File: config.mk
export PLATFORM = asap7
export DESIGN_NAME = bus_arbiter_nch
export DESIGN_NICKNAME = d
export VERILOG_FILES = /design/src/rtl/arb_defs.sv /design/src/rtl/arb_rotate_pick.sv /design/src/rtl/bus_arbiter_nch.sv
export SDC_FILE = /design/constraint.sdc
export NUM_CORES = 1
export LEC_CHECK = 0
export BUFFER_PORTS_ARGS = -buffer_cell BUFx4_ASAP7_75t_R
export CAP_MARGIN = 20
export CORE_UTILIZATION = 61
export CORNER = TC
export CTS_BUF_LIST = BUFx8_ASAP7_75t_R
export CTS_CLUSTER_DIAMETER = 30
export DETAILED_ROUTE_END_ITERATION = 16
export GPL_ROUTABILITY_DRIVEN = 0
export PLACE_DENSITY = 0.89
export REMOVE_ABC_BUFFERS = 1
export SYNTH_ARGS = -nofsm -noshare
export SYNTH_HDL_FRONTEND = slang
export SYNTH_SLANG_ARGS = --single-unit
File: constraint.sdc
# times in ps, capacitances in fF
create_clock -name clk -period 550 [get_ports clk]
set_input_delay 55 -clock clk [delete_from_list [all_inputs] [get_ports clk]]
set_output_delay 55 -clock clk [all_outputs]
set_load 3 [all_outputs]
File: src/rtl/arb_defs.sv
// Shared state/mode encodings and elaboration helpers for the bus arbiter.
package arb_defs;

   typedef enum logic [1:0] {
      ARB_IDLE  = 2'd0,
      ARB_GRANT = 2'd1,
      ARB_TURN  = 2'd2
   } arb_state_t;

   localparam logic ARB_MODE_FIXED = 1'b0;
   localparam logic ARB_MODE_RR    = 1'b1;

   function automatic int arb_clog2(input int value);
      int r;
      r = 0;
      while ((1 << r) < value) r++;
      return r;
   endfunction

endpackage

File: src/rtl/arb_rotate_pick.sv
// Combinational rotating priority pick: first eligible request at or above start, wrapping.
// start = 0 degenerates to fixed priority with index 0 highest.
module arb_rotate_pick
   import arb_defs::*;
#(
   parameter int N_REQ = 4,
   parameter int IDW   = 2
) (
   input  logic [N_REQ-1:0] req,
   input  logic [IDW-1:0]   start,
   input  logic [N_REQ-1:0] mask,
   output logic [IDW-1:0]   winner,
   output logic             any_vld
);

   logic [N_REQ-1:0] elig;

   assign elig = req & mask;

   // Scan from the farthest offset down so the nearest eligible index wins last.
   always_comb begin
      winner  = '0;
      any_vld = 1'b0;
      for (int i = N_REQ - 1; i >= 0; i--) begin
         if (elig[(int'(start) + i) % N_REQ]) begin
            winner  = IDW'((int'(start) + i) % N_REQ);
            any_vld = 1'b1;
         end
      end
   end

endmodule

File: src/rtl/bus_arbiter_nch.sv
// N-requester shared-bus arbiter, fixed or round-robin, registered one-hot grant.
// Latency: grant 1 cycle after request seen in IDLE; release costs 1 + TURNAROUND cycles.
// No preemption: owner keeps the bus while req|hold; ARB_TIMEOUT_EN bounds tenure.
module bus_arbiter_nch
   import arb_defs::*;
#(
   parameter int N_REQ          = 4,
   parameter int IDW            = 2,
   parameter int TURNAROUND     = 1,
   parameter int TIMEOUT_CYCLES = 64
) (
   input  logic             clk,
   input  logic             reset,
   input  logic [N_REQ-1:0] req,
   input  logic [N_REQ-1:0] hold,
   input  logic             mode,
   output logic [N_REQ-1:0] grant,
   output logic [IDW-1:0]   grant_id,
   output logic             bus_busy,
   output logic             timeout,
   output logic [IDW-1:0]   timeout_id
);

   if (IDW < arb_clog2(N_REQ) || N_REQ < 2 || N_REQ > 8) begin : g_bad_width
      $error("bus_arbiter_nch: N_REQ out of range or IDW too narrow");
   end
   if (TURNAROUND < 0 || TURNAROUND > 3 || TIMEOUT_CYCLES < 1) begin : g_bad_timing
      $error("bus_arbiter_nch: TURNAROUND or TIMEOUT_CYCLES out of range");
   end

   localparam logic [1:0] TURN_LOAD = 2'(TURNAROUND > 0 ? TURNAROUND - 1 : 0);

   arb_state_t       state_q, state_d;
   logic [N_REQ-1:0] grant_q, grant_d;
   logic [IDW-1:0]   id_q, id_d;
   logic [IDW-1:0]   rr_q, rr_d;
   logic [1:0]       turn_q, turn_d;
   logic [N_REQ-1:0] pick_mask;
   logic [IDW-1:0]   pick_start;
   logic [IDW-1:0]   winner;
   logic             any_vld;
   logic             keep;
   logic             force_off;

   assign keep       = req[id_q] | hold[id_q];
   assign pick_start = (mode == ARB_MODE_RR) ? rr_q : '0;

`ifdef ARB_TIMEOUT_EN
   localparam int TW = arb_clog2(TIMEOUT_CYCLES + 1);

   logic [TW-1:0]    tenure_q, tenure_d;
   logic [N_REQ-1:0] excl_q, excl_d;
   logic             timeout_q, timeout_d;
   logic [IDW-1:0]   timeout_id_q, timeout_id_d;

   // A timed-out master sits out one decision unless it is the only one asking.
   assign pick_mask  = ((req & ~excl_q) != '0) ? ~excl_q : '1;
   assign force_off  = (tenure_q == TW'(TIMEOUT_CYCLES - 1));
   assign timeout    = timeout_q;
   assign timeout_id = timeout_id_q;
`else
   assign pick_mask  = '1;
   assign force_off  = 1'b0;
   assign timeout    = 1'b0;
   assign timeout_id = '0;
`endif

   arb_rotate_pick #(.N_REQ(N_REQ), .IDW(IDW)) u_pick (
      .req     (req),
      .start   (pick_start),
      .mask    (pick_mask),
      .winner  (winner),
      .any_vld (any_vld)
   );

   always_comb begin
      state_d = state_q;
      grant_d = grant_q;
      id_d    = id_q;
      rr_d    = rr_q;
      turn_d  = turn_q;
`ifdef ARB_TIMEOUT_EN
      tenure_d     = tenure_q;
      excl_d       = excl_q;
      timeout_d    = 1'b0;
      timeout_id_d = timeout_id_q;
`endif
      case (state_q)
         ARB_IDLE: begin
            if (any_vld) begin
               grant_d = N_REQ'(1) << winner;
               id_d    = winner;
               state_d = ARB_GRANT;
               if (mode == ARB_MODE_RR)
                  rr_d = (winner == IDW'(N_REQ - 1)) ? '0 : winner + 1'b1;
`ifdef ARB_TIMEOUT_EN
               tenure_d = '0;
               excl_d   = '0;
`endif
            end
         end
         ARB_GRANT: begin
            if (!keep || force_off) begin
               grant_d = '0;
               if (TURNAROUND == 0) begin
                  state_d = ARB_IDLE;
               end else begin
                  state_d = ARB_TURN;
                  turn_d  = TURN_LOAD;
               end
`ifdef ARB_TIMEOUT_EN
               if (keep) begin
                  timeout_d    = 1'b1;
                  timeout_id_d = id_q;
                  excl_d       = grant_q;
               end
`endif
            end
`ifdef ARB_TIMEOUT_EN
            else begin
               tenure_d = tenure_q + 1'b1;
            end
`endif
         end
         ARB_TURN: begin
            if (turn_q == 2'd0) state_d = ARB_IDLE;
            else                turn_d  = turn_q - 2'd1;
         end
         default: state_d = ARB_IDLE;
      endcase
   end

   always_ff @(posedge clk or posedge reset) begin
      if (reset) begin
         state_q <= ARB_IDLE;
         grant_q <= '0;
         id_q    <= '0;
         rr_q    <= '0;
         turn_q  <= '0;
`ifdef ARB_TIMEOUT_EN
         tenure_q     <= '0;
         excl_q       <= '0;
         timeout_q    <= 1'b0;
         timeout_id_q <= '0;
`endif
      end else begin
         state_q <= state_d;
         grant_q <= grant_d;
         id_q    <= id_d;
         rr_q    <= rr_d;
         turn_q  <= turn_d;
`ifdef ARB_TIMEOUT_EN
         tenure_q     <= tenure_d;
         excl_q       <= excl_d;
         timeout_q    <= timeout_d;
         timeout_id_q <= timeout_id_d;
`endif
      end
   end

   assign grant    = grant_q;
   assign grant_id = id_q;
   assign bus_busy = (state_q != ARB_IDLE);

endmodule

======== After elaboration in Yosys (flattened, before gate mapping) ========
Cells that the tools add are included.
word-level totals
  flip-flop bits (word level) ............. 12
  input port bits ......................... 11
cells by class
  add/subtract/negate cells ............... 5
  magnitude comparators ................... 5
  eq/ne operators ......................... 7
  shift-type cells ........................ 1
  multiplexer cells ....................... 35
  bitwise logic cells ..................... 4
  reductions and logical operators ........ 13
operators with widths
  kind                 number
  $mux 2               11
  $mux 1               13
  $bmux 1 s2           6
  $lt 3x4->1 const B   3
  $reduce_and 3->1     4
  $mux 4               2
  $ne 2x2->1 const B   4
  $pmux 4 s2           1
  $lt 2x3->1 const B   2
  $pmux 2 s3           1
  $reduce_bool 2->1    3
  $reduce_or 2->1      3
  $add 2x1->2 const B  2
  $add 2x2->2 const B  2
  $eq 2x2->1 const B   2
  $logic_not 2->1      2
  $pmux 2 s2           1
  $shl 1x2->4 const A  1
  $and 1x1->1 const A  3
  $eq 2x1->1 const B   1
  $reduce_and 2->1     1
  $sub 2x1->2 const B  1
  $or 1x1->1           1

======== Depth between registers and ports, before layout ========
  depth in word-level cells ............... 14
  gate-level depth with buffers ........... 7
  gate-level depth less buffers ........... 7

======== Cells and area by module ========
A second synthesis with hierarchy kept.
second synthesis, totals
  cells, all modules ...................... 94
  area, all modules ....................... 11.781 µm²
modules (own cells, without submodules)
  module           instances  cells each  area an instance (µm²)  seq. area each (µm²)
  bus_arbiter_nch  1          74          9.798                   4.549
  arb_rotate_pick  1          20          1.983                   0.000

======== Least setup slack after synthesis ========
No wires, ideal clock.
  path kind ............................... reg-to-reg
  start point ............................. reg rr_q[0]
  end point ............................... reg grant_q[2], in the netlist grant[2]
  arrival ................................. 277.1 ps
  required time ........................... 523.1 ps
  setup slack ............................. 246.0 ps
  cell stages (with the launch flop) ...... 8
  buffers on the path ..................... 0
  cells stage by stage .................... DFFASRHQNx1 -> INVx2 -> OR4x1 -> AND4x2 -> NOR2x1 -> OR4x2 -> OR3x1 -> OAI21x1
on the way
  longest elaborated chain between the ends .. 12
ends and longest elaborated chain
  item                                       RTL line                                      RTL
  start: declaration                         bus_arbiter_nch.sv:36                         logic [IDW-1:0] rr_q, rr_d;
  start signal: assignment                   bus_arbiter_nch.sv:150                        rr_q <= rr_d;
  $mux 2 (*)                                 bus_arbiter_nch.sv:46                         assign pick_start = (mode == ARB_MODE_RR) ? rr_q : '0;
  $add 2x2->2                                arb_rotate_pick.sv:25, arb_rotate_pick.sv:26
  $bmux 1 s2                                 arb_rotate_pick.sv:25                         if (elig[(int'(start) + i) % N_REQ]) begin
  $mux 1 (implied by the code) (2 in a row)  arb_rotate_pick.sv:25
  $mux 2 (4 in a row)                        arb_rotate_pick.sv:25
  $shl 1x2->4                                bus_arbiter_nch.sv:91                         grant_d = N_REQ'(1) << winner;
  $mux 4                                     bus_arbiter_nch.sv:90                         if (any_vld) begin
  $pmux 4 s2                                 bus_arbiter_nch.sv:88                         case (state_q)
  end signal: assignment                     bus_arbiter_nch.sv:148                        grant_q <= grant_d;
  end: declaration                           bus_arbiter_nch.sv:34                         logic [N_REQ-1:0] grant_q, grant_d;
Mark *: on every way between the ends. The rest lies on a longest branch, timed or not. The select of a mux whose other input is x is not followed.
A chain may end at the register's enable or synchronous reset.

======== Worst setup path in the final report ========
Same ends and word-level chain as after synthesis.

==> qor.yml <==
cells_and_area:
  layout_commonest_cell: "BUFx4"
  num-fill-cells: 88
  fin_util_pct: 84.1
  antenna_cells: 0
  drive_gt1_share_pct: 30.9
  final_area_um2: 16.7
  nNetsFinal: 151
  layout_common_cells: "BUFx4 (17), INVx1 (16), DFFASRHQNx1 (12), TIEHIx1 (12)"
  fin_cells: 171
  regArea_um2: 4.55
  multi_input_area_um2: 7.20
  syn2layout_area_growth_pct: 27.1
clocking:
  clkTransAtPathRegs_ps: 13
  cts_buffer_depth: 2
  cts_setup_buffers: 0
  ctsResizeCount: 0
  clock_sinks: 12
  cts_tree: "built"
  cts_max_level: 1
  cts_root_buf: "BUFx8"
  hold_buffers: 0
  cts_made_buffers: 3
  clk_latency_ps: 43
synth:
  synth_compound_area_share_pct: 17.8
  yosysWarnings: 1
  netlist_area_um2: 13.1
  synthSimpleGateAreaFrac_pct: 34.6
  ys_ff_latch: 12
  synth_comb_area_leader: "simple AND/OR/NAND/NOR gates"
  synth-main-ff-cell: "DFFASRHQNx1"
  syn_inst: 110
  yosysSeqAreaShare_pct: 34.7
  synth_xor_area_share_pct: 2.56
  yosys.area_share.adder_pct: 0
  async_flop_share_pct: 100
  synth_cell_types: 30
  post_synth.cell_area_avg_um2: 0.119
route:
  ant_nets: 0
  drt_iter0_markers: 9
  dr.pass1.iters: 3
  drc: 0
  viasPerCell: 6.36
  totalWireLength_um: 298
  wire_per_inst_um: 1.74
  vias: 1087
placed_design:
  place_area_um2: 16.0
  portBuffers: 17
  dp.cells: 167
  hpwl_um: 219
  preCtsSetupSlack_ps: 231
global_routing:
  grt_max_degree: 13
  grt-ovfl-total: 0
  grt_pass1_vias: 1073
  grt_pass1_wl_um: 487
  grt.total_usage_pct: 8.99
sta:
  fin_skew_ps: 1.55
  rsz0062_at_grt: "false"
  setup_ws_ps: 230
  finalCriticalPeriod_ps: 320
  hold_viol: 0
  finalMaxSlewViolations: 0
  fin_crit_sh_pct: 58.2
  relSlewSlack_pct: 67.4
  setup_tns_ps: 0
  tightest_slew_ps: 104
  fmax_ghz: 3.12
  setup_viol: 0
  holdWs_ps: 42.0
power:
  peakVddDrop_mv: 3.80
  p_per_area_nw_per_um2: 10900
  power.leakage_nw: 11.8
  power_mw: 0.182
critical_path:
  setup.worst_path.start_class: "flop"
  required_ps: 574
  cp_max_fo: 8
  crit_arrival_ps: 345
  end_kind: "flop"
  reg2reg_depth: 7
  crit_type: "reg -> reg"
die:
  rows: 16
  io_pins: 21
  start_util_pct: 66.2
  die-width_um: 6.64
  core_area_um2: 19.8
  die-area_um2: 44.1
  die_h_um: 6.64
hold_path:
  min-delay-path-class: "in -> async"
run:
  drv_cap: 0
run_status:
  status: "finished clean"
[path summary, 6_finish.rpt]
path                                   end     start  slack (ps)
worst max register to register    grant[2]   rr_q[0]         230
max in group asynchronous       state_q[1]     reset         487
min in group clk                  grant[2]  grant[2]          57
worst max-delay path              grant[2]   rr_q[0]         230
worst min register to register    grant[2]  grant[2]          57
worst min-delay path               rr_q[1]     reset          42
[where the power goes]
part | internal (mW) | switching [mW]
Combinational | 0.0487 | 0.0520
Clock | 0.0245 | 0.00992
Sequential | 0.0354 | 0.0113
Total | 0.109 | 0.0732
[final cells by class]
| class | count | share of cell area (%) |
|---|---|---|
| Multi-Input combinational cell | 72 | 43.2 |
| Inverter | 19 | 5.42 |
| Timing Repair Buffer | 17 | 10.4 |
| Sequential cell | 12 | 27.3 |
| Clock buffer | 4 | 4.20 |
| Tap cell | 32 | 5.59 |
| Tie cell | 15 | 3.93 |
[synth_stat cells (3+ instances only)]
cell / instances / area, um^2
DFFASRHQNx1: 12 / 4.55
OA211x2: 3 / 0.350
OR3x1: 11 / 0.962
INVx1: 16 / 0.700
OR4x1: 5 / 0.510
AND2x2: 4 / 0.350
BUFx2: 4 / 0.292
OA21x2: 5 / 0.510
AO21x1: 5 / 0.437
OAI21x1: 3 / 0.350
NOR2x1: 3 / 0.262
NAND2x1: 11 / 0.962
AND3x1: 7 / 0.612
AND4x1: 3 / 0.306
[registers in the layout, indices dropped and copies added, names as in the netlist]
signal,flops
rr_q,2
grant_id,2
turn_q,2
grant,4
state_q,2
[layer usage]
layer | vias up | wire length (um) | share of wire [%] | track usage, %
M5 | 0 | 9 | 3.0 | 2.91
M7 | - | 0 | 0 | 0
M4 | 12 | 35 | 12 | 2.55
M1 | 416 | - | - | -
M2 | 578 | 97 | 33 | 18.7
M3 | 81 | 155 | 52 | 19.5
M6 | 0 | 0 | 0 | 0
[worst max-delay path: stages (launching register included)]
cell	delay [ps]
DFFASRHQNx1	77
INVx2	31
OR4x1	24
AND4x2	45
NOR2x1	16
OR4x2	59
OR3x1	37
OAI21x1	9
[kinds of logic after synthesis]
group,Yosys count
AO/OA/AOI/OAI,21
XOR/XNOR,2
buffers and inverters,24
flip-flops,12
other,2
AND/OR/NAND/NOR,49
Power figures use the tool's default switching activity.
